===== src/rtl/tt_bist_engine.sv =====
// tt_bist_engine
//   Built-in self-test engine that sits between the TinyTapeout pin wrapper and
//   the logic under test. When start is seen in IDLE or DONE, the engine issues
//   NUM_PATTERNS LFSR patterns on pat_out. It compacts the DUT responses, taken
//   LATENCY cycles after each pattern, into a MISR. It then compares the MISR
//   against expected_sig, so that one run produces one pass/fail bit.
//
// Ports
//   clk          in   1      clock
//   rst_n        in   1      synchronous reset, active low
//   ena          in   1      design enable; 0 freezes every register
//   start        in   1      run request (level), sampled in IDLE/DONE only
//   expected_sig in   WIDTH  golden signature
//   resp_in      in   WIDTH  response from the logic under test
//   pat_out      out  WIDTH  stimulus pattern
//   busy         out  1      high while patterns are issued or still in flight
//   done         out  1      high once the run has completed
//   pass         out  1      signature matched expected_sig (valid with done)
//   signature    out  WIDTH  MISR contents
module tt_bist_engine #(
    parameter int unsigned      WIDTH        = 8,
    parameter int unsigned      NUM_PATTERNS = 255,
    parameter int unsigned      LATENCY      = 1,
    parameter logic [WIDTH-1:0] LFSR_TAPS    = WIDTH'(8'hB8),
    parameter logic [WIDTH-1:0] MISR_TAPS    = WIDTH'(8'hB8),
    parameter logic [WIDTH-1:0] SEED         = WIDTH'(8'h01)
) (
    input  logic             clk,
    input  logic             rst_n,
    input  logic             ena,
    input  logic             start,
    input  logic [WIDTH-1:0] expected_sig,
    input  logic [WIDTH-1:0] resp_in,
    output logic [WIDTH-1:0] pat_out,
    output logic             busy,
    output logic             done,
    output logic             pass,
    output logic [WIDTH-1:0] signature
);

    localparam int unsigned    CW   = $clog2(NUM_PATTERNS + 1);
    localparam logic [CW-1:0]  LAST = CW'(NUM_PATTERNS - 1);

    typedef enum logic [1:0] {
        IDLE,
        RUN,
        DRAIN,
        DONE
    } state_t;

    state_t           state;
    logic [WIDTH-1:0] lfsr;
    logic [CW-1:0]    cnt;
    // vpipe[0] marks "pat_out holds a freshly issued pattern"; each further
    // stage adds one cycle of DUT latency. The top stage enables compaction.
    logic [LATENCY:0] vpipe;
    logic [WIDTH-1:0] misr_next;
    logic             older_pending;

    function automatic logic [WIDTH-1:0] step(input logic [WIDTH-1:0] x,
                                              input logic [WIDTH-1:0] taps);
        return x[0] ? ((x >> 1) ^ taps) : (x >> 1);
    endfunction

    always_comb begin
        misr_next     = step(signature, MISR_TAPS) ^ resp_in;
        // Any pattern still behind the top stage means the drain is not over.
        older_pending = 1'b0;
        for (int unsigned i = 0; i < LATENCY; i++) begin
            older_pending = older_pending | vpipe[i];
        end
    end

    always_ff @(posedge clk) begin
        if (!rst_n) begin
            state     <= IDLE;
            lfsr      <= '0;
            cnt       <= '0;
            vpipe     <= '0;
            pat_out   <= '0;
            signature <= '0;
            busy      <= 1'b0;
            done      <= 1'b0;
            pass      <= 1'b0;
        end else if (ena) begin
            vpipe <= vpipe << 1;
            if (vpipe[LATENCY]) begin
                signature <= misr_next;
            end
            unique case (state)
                IDLE, DONE: begin
                    if (start) begin
                        state     <= RUN;
                        lfsr      <= SEED;
                        cnt       <= '0;
                        signature <= '0;
                        busy      <= 1'b1;
                        done      <= 1'b0;
                        pass      <= 1'b0;
                    end
                end
                RUN: begin
                    pat_out  <= lfsr;
                    lfsr     <= step(lfsr, LFSR_TAPS);
                    cnt      <= cnt + 1'b1;
                    vpipe[0] <= 1'b1;
                    if (cnt == LAST) begin
                        state <= DRAIN;
                    end
                end
                DRAIN: begin
                    // The final compaction lands on this same edge, so the
                    // verdict is taken from the next MISR value.
                    if (vpipe[LATENCY] && !older_pending) begin
                        state <= DONE;
                        busy  <= 1'b0;
                        done  <= 1'b1;
                        pass  <= (misr_next == expected_sig);
                    end
                end
                default: state <= IDLE;
            endcase
        end
    end

endmodule


===== config.mk =====
export PLATFORM = asap7
export DESIGN_NAME = tt_bist_engine
export DESIGN_NICKNAME = d
export VERILOG_FILES = /design/src/rtl/tt_bist_engine.sv
export SDC_FILE = /design/constraint.sdc
export NUM_CORES = 1
export LEC_CHECK = 0
export BUFFER_PORTS_ARGS = -buffer_cell BUFx2_ASAP7_75t_R
export CAP_MARGIN = 20
export CELL_PAD_IN_SITES_DETAIL_PLACEMENT = 1
export CELL_PAD_IN_SITES_GLOBAL_PLACEMENT = 2
export CORE_MARGIN = 1.2
export CORE_UTILIZATION = 39
export CORNER = BC
export CTS_CLUSTER_DIAMETER = 40
export DETAILED_ROUTE_END_ITERATION = 16
export PLACE_DENSITY = 0.88
export SLEW_MARGIN = 20
export SYNTH_ARGS = -nofsm -noshare
export SYNTH_HDL_FRONTEND = slang
export SYNTH_SLANG_ARGS = --single-unit
export TNS_END_PERCENT = 5

===== constraint.sdc =====
# times in ps, capacitances in fF
create_clock -name clk -period 290 [get_ports clk]
set_input_delay 14.5 -clock clk [delete_from_list [all_inputs] [get_ports clk]]
set_output_delay 14.5 -clock clk [all_outputs]
set_load 0.5 [all_outputs]

==> qor.csv, run 1 <==
stage,metric,value,unit
die,Ports,39,
logic_synthesis,"count leader, synth",DFFHQNx1,
worst_setup_path,Worst R2R End,pat_out[3],
power,Clk pwr share,29.4,%
logic_synthesis,"FF+latch count, synth",39,
finish,share of layout cells above drive strength 1,46.7,%
finish,fin nets,266,
logic_synthesis,Yosys cell types,30,
outcome,outcome,"finished, final reports clean",
sta,clock skew,3.19,ps
power,Power Density,12400,nW/um^2
clock_tree,Post-CTS Setup Bufs,0,
clock_tree,Sink Count,39,
hold_path,HP Start,rst_n,
worst_setup_path,slack of the worst reg-to-reg path,100,ps
sta,fmax,5.25,GHz
sta,fin crit share,65.7,%
global_routing,vias in the first global route,1868,
worst_setup_path,CP required,321,ps
clock_tree,CTS Buf Count,5,
power,P_leak,21.5,nW
worst_setup_path,peak per-stage delay on the critical path,62,ps
detailed_routing,First DRT Iteration DRCs,61,
placement,Placer Congestion,0.506,
power,Pint,0.307,mW
sta,Post-Route Setup TNS,0,ps
worst_setup_path,Worst Setup End Kind,flip-flop,
worst_setup_path,WP buf/inv,1,
clock_tree,CTS root buf,BUFx2,
placement,placed cells,301,
logic_synthesis,Yosys Warn Count,1,
global_routing,largest net degree at the start of global routing,26,
sta,Final Setup Violations,0,
logic_synthesis,Post-Synthesis Cells,211,
logic_synthesis,Post-Syn Area per Cell,0.136,sq um
detailed_routing,drt pass-1 iters,2,
finish,Final Non-Filler Cells,308,
global_routing,GR Overflow Total,0,
die,Initial Util,40.2,%
logic_synthesis,Area contributors post-synth,"DFFHQNx1 (40%), XNOR2x2 (11%), OA211x2 (8.1%)",
sta,Slew headroom,65.9,%
power,Flop pwr share,53.0,%
worst_setup_path,Crit Path Class,flip-flop to flip-flop,
logic_synthesis,Synthesized Nets,231,
logic_synthesis,synthesized area,28.7,sq um
detailed_routing,routed length per instance,1.65,microns
finish,synth-to-layout area growth,14.9,%
sta,RSZ-0062 raised after global routing,false,
worst_setup_path,"Cell Chain, Critical Path",INVx1 -> AND3x1 -> OA211x2,
detailed_routing,DR vias/cell,6.08,
sta,Worst Tran Pin Value,109,ps
power,Logic pwr share,17.6,%
global_routing,first-pass GRT wire length,832,microns
die,core area,71.4,sq um
detailed_routing,Routed Antenna Nets,0,
worst_setup_path,Critical Path Slowest Stage Cell,DFFHQNx1,
placement,Buffers on Ports,38,
worst_setup_path,Crit path max-delay family,flip-flops,
clock_tree,CTS clock-pin slew for the worst setup and hold paths,26,ps
clock_tree,Resized cells post-CTS,0,
sta,count of final hold-check violations,0,
logic_synthesis,fraction of registers with async set/reset,0,%
logic_synthesis,most frequent cells after synthesis,"DFFHQNx1 (39), INVx1 (26), OA211x2 (20)",
clock_tree,CTS tree,done,
global_routing,GRT Overall Usage,5.28,%
detailed_routing,DRC,0,
die,die width,11.0,microns
clock_tree,insertion delay to the later sink of the worst-skew pair,38,ps
hold_path,hold path depth,2,
worst_setup_path,worst path arrival time,221,ps
logic_synthesis,largest area contributor in the netlist,DFFHQNx1,
sta,fin. max-slew vios,0,
clock_tree,# H-tree levels,2,
power,Max rail drop VDD,2.69,mV
hold_path,WHS Endpoint,vpipe[0],
worst_setup_path,reg2reg path depth,3,
detailed_routing,DR vias,1872,
worst_setup_path,reg2reg start,state[0],
finish,antenna fix cells,0,
hold_path,Hold WC Path Type,input pin to flip-flop,
flow_run,Max Cap Violations,0,
power,Net Sw Power,0.101,mW
worst_setup_path,CP startpoint kind,flip-flop,
die,num rows,31,
logic_synthesis,"Top FF cell, synth",DFFHQNx1,
logic_synthesis,Yosys top cell area share,39.6,%
clock_tree,hold buffers post-CTS,0,
die,Die Height,11.0,microns
worst_setup_path,worst-path maximum fanout,18,
logic_synthesis,post-synthesis sequential area ratio,39.6,%
power,switching portion of total power,24.8,%
placement,DP HPWL,388,microns
clock_tree,CTS max path bufs,2,
sta,minimum clock period after layout,190,ps
die,die area,120,sq um
detailed_routing,total wire length,508,microns
==> flip-flops by register name, summed over array words and instances, names as in the netlist <==
name,count
state,2
pass,1
lfsr,8
busy,1
pat_out,8
done,1
vpipe,2
cnt,8
signature,8
==> cells by family (layout without fill, tap and decap cells) <==
family / count (synthesis) / count (layout) / share of synthesized area (%)
and+or+nand+nor: 63 / 63 / 19.9
adders and majority gates: 1 / 1 / 0.457
xor gates and xnor gates: 25 / 25 / 14.1
AOI/OAI and AO/OA: 45 / 45 / 18.1
DFF: 39 / 39 / 39.6
buffers and inverters: 38 / 73 / 7.88
==> per-layer routing <==
layer | share of wire (%) | vias up | track usage [%] | routed length, microns
M1 | - | 770 | - | -
M2 | 45 | 994 | 12.2 | 228
M3 | 42 | 83 | 9.08 | 213
M4 | 8.1 | 25 | 2.47 | 41
M5 | 4.7 | 0 | 2.28 | 24
M6 | 0 | 0 | 0 | 0
M7 | 0 | - | 0 | 0
==> placed cells by master, fill, tap and decap left out, types with 2 or more instances in the layout <==
cell type | netlist | layout
AND2x2 | 14 | 14
AND3x1 | 8 | 8
AND4x1 | 5 | 5
AO21x1 | 7 | 7
BUFx2 | 7 | 43
DFFHQNx1 | 39 | 39
INVx1 | 26 | 26
INVx2 | 2 | 2
NAND2x1 | 16 | 16
NOR2x1 | 5 | 5
OA211x2 | 20 | 20
OA21x2 | 6 | 6
OAI21x1 | 2 | 2
OAI22x1 | 7 | 7
OR3x1 | 9 | 9
OR3x2 | 2 | 2
OR4x1 | 2 | 2
XNOR2x2 | 19 | 19
XOR2x2 | 4 | 4
==> area by class of cell <==
class / count / area, sq um
repair buffers: 38 / 2.77
fillers: 484 / 38.4
flip-flops and latches: 39 / 11.4
multi-input cells: 134 / 15.1
well taps: 62 / 1.81
inverters: 28 / 1.25
clock buffers: 7 / 0.714
==> power by group through the flow <==
stage / sequential, mW / clock (mW) / combinational (mW)
after floorplan: 0.222 / 0 / 0.0618
after global placement: 0.224 / 0 / 0.0720
after detailed placement: 0.224 / 0 / 0.0721
after CTS: 0.216 / 0.122 / 0.0724
after global routing: 0.217 / 0.129 / 0.0752
final: 0.216 / 0.120 / 0.0718
==> stage by stage <==
stage	hold slack (ps)	util [%]	power [mW]	instance area (sq um)	setup slack (ps)
global placement	45.9	45.2	0.296	32.3	101
floorplan	28.4	-	0.284	28.7	114
global route	10.0	46.2	0.421	33.0	92.2
CTS	10.7	46.2	0.411	33.0	100
detailed placement	46.3	45.2	0.297	32.3	96.5
finish	11.5	46.2	0.408	33.0	99.6
==> how the worst max path moves through the flow <==
stage / from / end / slack, ps / cells past startpoint
2_1_floorplan: state[1] / lfsr[1] / 114 / 5
6_report: state[0] / pat_out[3] / 100 / 3
3_3_place_gp: state[0] / pat_out[1] / 101 / 4
3_5_place_dp: state[0] / pat_out[1] / 97 / 4
5_1_grt: state[0] / pat_out[3] / 92 / 3
4_1_cts: state[0] / lfsr[0] / 100 / 4
(Power assumes the default switching activity.)
==> run 2: changes to the inputs <==
Settings changed: CORE_UTILIZATION 39 to 33, PLACE_DENSITY 0.88 to 0.8.
Clock period 290 ps to 168 ps, I/O delays scaled along.
==> run 2 against run 1 <==
Routed wire length increased by 8.5%. Setup slack got worse by 96 ps. Worst hold slack got worse by 8.0 ps. Register-to-register slack got worse by 96 ps. Combinational power increased by 88%. Die area increased by 14%. Fmax increased by 16%. Clock power increased by 77%.
==> qor.csv, run 2 (synthesis gave the netlist of run 1 again) <==
stage,metric,value,unit,change
outcome,outcome,"finished, final reports clean",,
detailed_routing,max layer used,M5,,
sta,fin crit share,97.6,%,+32 points
sta,Final Setup Violations,0,,unchanged
hold_path,HP Start,rst_n,,
die,Ports,39,,unchanged
sta,count of final hold-check violations,0,,unchanged
sta,Worst Tran Pin Value,50.0,ps,-59.2 ps
clock_tree,CTS root buf,BUFx2,,
finish,share of layout cells above drive strength 1,51.9,%,+5.1 points
sta,RSZ-0062 raised after global routing,false,,
finish,fin nets,285,,+7.1%
clock_tree,CTS tree,done,,
global_routing,GR Overflow Total,0,,unchanged
finish,"commonest non-fill, non-tap cells in the layout","BUFx2 (47), DFFHQNx1 (38), INVx1 (25)",,
hold_path,hold path depth,3,,+1
worst_setup_path,Worst Setup End Kind,flip-flop,,
placement,Post-DP Area,33.9,sq um,+5.0%
global_routing,GRT Overall Usage,5.09,%,-0.19 points
detailed_routing,M4 WL,34,microns,-17%
die,Initial Util,34.9,%,-5.3 points
die,num rows,33,,+6.5%
sta,Post-Route Setup TNS,0,ps,unchanged
die,Die Height,11.7,microns,+6.8%
finish,antenna fix cells,0,,unchanged
die,die area,137,sq um,+14%
worst_setup_path,worst-path maximum fanout,9,,-9
placement,DP HPWL,418,microns,+7.7%
finish,"Design Area, Final",35.0,sq um,+6.0%
hold_path,Hold WC Path Type,input pin to flip-flop,,
clock_tree,CTS Buf Count,5,,unchanged
worst_setup_path,worst path arrival time,196,ps,-25 ps
global_routing,largest net degree at the start of global routing,22,,-15%
detailed_routing,total wire length,551,microns,+8.5%
worst_setup_path,reg2reg start,state[0],,
finish,"commonest non-fill, non-tap cell in the layout",BUFx2,,
clock_tree,insertion delay to the later sink of the worst-skew pair,40,ps,about the same
power,P_leak,23.7,nW,+10%
worst_setup_path,Crit Path Class,flip-flop to flip-flop,,
detailed_routing,DR vias/cell,5.99,,-1.4%
flow_run,Max Cap Violations,0,,unchanged
global_routing,first-pass GRT wire length,892,microns,+7.2%
detailed_routing,First DRT Iteration DRCs,34,,-44%
die,core area,82.3,sq um,+15%
worst_setup_path,CP startpoint kind,flip-flop,,
die,die width,11.7,microns,+6.8%
placement,Placer Congestion,0.522,,+3.1%
sta,clock skew,3.63,ps,+0.447 ps
detailed_routing,drt pass-1 iters,3,,+1
detailed_routing,DR vias,1990,,+6.3%
detailed_routing,routed length per instance,1.66,microns,+0.62%
power,Max rail drop VDD,4.51,mV,+68%
detailed_routing,M3 wire len,258,microns,+21%
clock_tree,# H-tree levels,2,,unchanged
global_routing,vias in the first global route,1913,,+2.4%
sta,fin. max-slew vios,0,,unchanged
detailed_routing,Routed Antenna Nets,0,,unchanged
clock_tree,CTS max path bufs,2,,unchanged
worst_setup_path,reg2reg path depth,4,,+1
sta,Slew headroom,84.4,%,+18 points
finish,synth-to-layout area growth,21.9,%,
detailed_routing,M2 wire length,234,microns,+2.6%
clock_tree,CTS clock-pin slew for the worst setup and hold paths,25,ps,about the same
placement,Place WS,-9.68,ps,-106 ps
detailed_routing,DRC,0,,unchanged
worst_setup_path,crit path launch,state[0],,
clock_tree,Sink Count,39,,unchanged
worst_setup_path,CP required,200,ps,-120 ps
power,Power Density,20600,nW/um^2,+67%
placement,Buffers on Ports,38,,unchanged
sta,Worst Slack Setup Final,4.09,ps,-95.5 ps
sta,minimum clock period after layout,164,ps,-26.5 ps
sta,fmax,6.10,GHz,+16%
run 2: layout make-up:
cell class,instances,area (sq um)
fillers,518,47.3
multi-input cells,134,15.1
flip-flops and latches,39,11.4
repair buffers,57,4.52
well taps,66,1.92
inverters,28,1.27
clock buffers,8,0.744
run 2: repair_timing:
item,4_1_cts,5_1_grt
pin swaps,0,2
setup endpoints to repair,4,3
gates resized for setup,2,0
endpoints found under the hold margin,2,0
hold buffers,2,0
setup buffers,1,1
run 2: metrics by stage:
step	instances	hold slack (ps)	utilization, %	total power, mW
3_5_place_dp	320	29.5	41.2	0.520
6_report	332	3.54	42.5	0.720
3_3_place_gp	320	29.9	41.2	0.520
2_1_floorplan	211	22.3	-	0.490
4_1_cts	331	2.48	42.4	0.724
5_1_grt	332	1.67	42.5	0.745
run 2: power breakdown:
group / leakage [nW] / switching [mW] / internal, mW / total, mW
clock: 0.533 / 0.116 / 0.0955 / 0.212
combinational: 16.7 / 0.0556 / 0.0795 / 0.135
sequential: 6.44 / 0.00981 / 0.363 / 0.373
total: 23.7 / 0.181 / 0.538 / 0.720
run 2: critical path: stages (launching register included):
cell	delay, ps
DFFHQNx2	59
MAJx2	37
OR4x1	33
NAND2x1	9
AND3x1	18
run 2: per-layer routing:
| layer | vias up | GRT usage (%) |
|---|---|---|
| M7 | - | 0 |
| M6 | 0 | 0 |
| M5 | 0 | 1.81 |
| M4 | 31 | 2.02 |
| M3 | 87 | 9.59 |
| M2 | 1062 | 11.5 |
| M1 | 810 | - |
run 2: path summary, 6_finish.rpt:
check,to,slack (ps)
min,pass,4
min reg2reg,cnt[5],47
max reg2reg,cnt[4],4
max,cnt[4],4
==> run 3: changes to the inputs <==
Settings changed: CORE_MARGIN 1.2 to unset.
==> run 3 against run 2 <==
Total power down 2.2%. Clock power shrank 9%. Flip-flop and latch count unchanged. Fmax decreased by 0.37%. Sequential power barely moved. Largest cell class unchanged. Clock skew down 0.59 ps. Final cell count increased by 0.30%.
==> qor.csv, run 3 (synthesis gave the netlist of run 1 again) <==
stage,metric,value,unit,change
sta,Slew headroom,80.4,%,-4.0 points
die,num rows,34,,+3.0%
detailed_routing,First DRT Iteration DRCs,37,,+8.8%
finish,register area,11.4,sq um,unchanged
worst_setup_path,worst-path maximum fanout,7,,-2
sta,Worst Slack Setup Final,3.49,ps,-0.602 ps
global_routing,GR Overflow Total,0,,unchanged
finish,area of the multi-input gates,15.3,sq um,+1.3%
finish,"Design Area, Final",35.1,sq um,+0.46%
clock_tree,Sink Count,39,,unchanged
die,die area,128,sq um,-6.7%
die,Die Height,11.3,microns,-3.4%
sta,Post-Route Setup TNS,0,ps,unchanged
sta,fmax,6.08,GHz,-0.37%
detailed_routing,total wire length,546,microns,-0.91%
detailed_routing,DR vias/cell,5.84,,-2.6%
detailed_routing,DRC,0,,unchanged
finish,fillers,558,,+7.7%
global_routing,global routing's busiest layer,M2,,
detailed_routing,DR vias,1944,,-2.3%
finish,synth-to-layout area growth,22.4,%,
sta,count of final hold-check violations,0,,unchanged
sta,Hold WS,6.08,ps,+2.54 ps
sta,clock skew,3.04,ps,-0.595 ps
sta,fin. max-slew vios,0,,unchanged
hold_path,Hold WC Path Type,input pin to flip-flop,,
placement,Place WS,-9.42,ps,+0.260 ps
detailed_routing,drt pass-1 iters,2,,-1
finish,share of layout cells above drive strength 1,51.7,%,-0.18 points
global_routing,M3 Use GR,10.2,%,+0.65 points
placement,Buffers on Ports,38,,unchanged
clock_tree,# H-tree levels,2,,unchanged
die,Initial Util,33.7,%,-1.2 points
global_routing,GRT Overall Usage,5.49,%,+0.40 points
detailed_routing,Routed Antenna Nets,0,,unchanged
clock_tree,CTS clock-pin slew for the worst setup and hold paths,26,ps,about the same
clock_tree,CTS tree,done,,
detailed_routing,routed length per instance,1.64,microns,-1.2%
power,Max rail drop VDD,4.12,mV,-8.6%
sta,minimum clock period after layout,165,ps,+0.602 ps
clock_tree,CTS root buf,BUFx2,,
finish,"commonest non-fill, non-tap cells in the layout","BUFx2 (44), DFFHQNx1 (38), INVx1 (25)",,
worst_setup_path,worst path arrival time,196,ps,about the same
placement,placed cells,320,,unchanged
outcome,outcome,"finished, final reports clean",,
sta,fin crit share,97.9,%,+0.36 points
placement,Post-DP Area,33.8,sq um,-0.34%
worst_setup_path,peak per-stage delay on the critical path,48,ps,-10 ps
sta,Worst Tran Pin Value,62.8,ps,+12.8 ps
clock_tree,hold buffers post-CTS,0,,-2
finish,antenna fix cells,0,,unchanged
power,total power,0.704,mW,-2.2%
finish,fin util,41.2,%,-1.3 points
global_routing,first-pass GRT wire length,892,microns,unchanged
global_routing,vias in the first global route,1949,,+1.9%
worst_setup_path,Critical Path Slowest Stage Cell,DFFHQNx2,,
clock_tree,CTS Buf Count,5,,unchanged
clock_tree,CTS max path bufs,2,,unchanged
placement,Placer Congestion,0.482,,-7.7%
finish,Final Non-Filler Cells,333,,+0.30%
global_routing,M4 Track Usage GR,2.02,%,+0.0050 points
sta,Final Setup Violations,0,,unchanged
power,P_leak,24.1,nW,+1.8%
placement,DP HPWL,401,microns,-3.9%
worst_setup_path,"Cell Chain, Critical Path",BUFx6f -> AND2x2 -> AO221x1 -> AND2x4 -> AND4x1 -> AO32x1,,
flow_run,Max Cap Violations,0,,unchanged
finish,fin nets,284,,-0.35%
worst_setup_path,Crit Path Class,flip-flop to flip-flop,,
die,die width,11.3,microns,-3.4%
worst_setup_path,Worst Setup End Kind,flip-flop,,
global_routing,largest net degree at the start of global routing,26,,+18%
sta,RSZ-0062 raised after global routing,true,,
finish,"commonest non-fill, non-tap cell in the layout",BUFx2,,
clock_tree,insertion delay to the later sink of the worst-skew pair,40,ps,about the same
worst_setup_path,CP required,200,ps,about the same
die,core area,85.3,sq um,+3.6%
power,Power Density,20100,nW/um^2,-2.6%
die,Ports,39,,unchanged
worst_setup_path,CP startpoint kind,flip-flop,,
global_routing,grt M2 use,12.5,%,+1.0 points
==> run 3: cell count changes in the layout (fill, tap and decap cells not counted), sizes merged <==
cell / delta
BUF: -2
AND2: +1
==> run 3: cell type report <==
cell class | instances | share of cell area [%]
Timing Repair Buffer | 55 | 12.8
Tap cell | 68 | 5.65
Sequential cell | 39 | 32.4
Clock buffer | 8 | 1.91
Multi-Input combinational cell | 135 | 43.6
Inverter | 28 | 3.61
==> run 3: path summary, 6_finish.rpt <==
kind | slack [ps] | cells past startpoint | startpoint | endpoint
max reg2reg | 3 | 6 | state[0] | pass
max | 3 | 6 | state[0] | pass
min | 6 | 4 | resp_in[2] | signature[2]
min reg2reg | 47 | 2 | cnt[5] | cnt[5]
==> run 3: metal layers <==
layer / up-vias / wire length, microns
M1: 808 / -
M2: 1031 / 233
M3: 73 / 256
M4: 32 / 30
M5: 0 / 26
M6: 0 / 0
M7: - / 0
==> run 3: timing repair <==
item                       CTS  global route
pin swaps                    1             3
hold endpoints to repair     0             0
setup endpoints to repair    5             9
resized for setup            2             5
gates cloned                 0             1
setup buffers                0             4
==> run 3: where the power goes <==
part	switching (mW)	total [mW]	leakage, nW	internal (mW)
Sequential	0.00827	0.372	6.44	0.363
Combinational	0.0580	0.139	17.3	0.0812
Clock	0.117	0.193	0.435	0.0763
Total	0.183	0.704	24.1	0.521
==> run 3: critical path, delay by kind of cell (launching register included) <==
kind	cells	cell delay (ps)
DFF	1	48
buffers and inverters	1	17
and+or+nand+nor	3	51
AOI/OAI and AO/OA	2	39
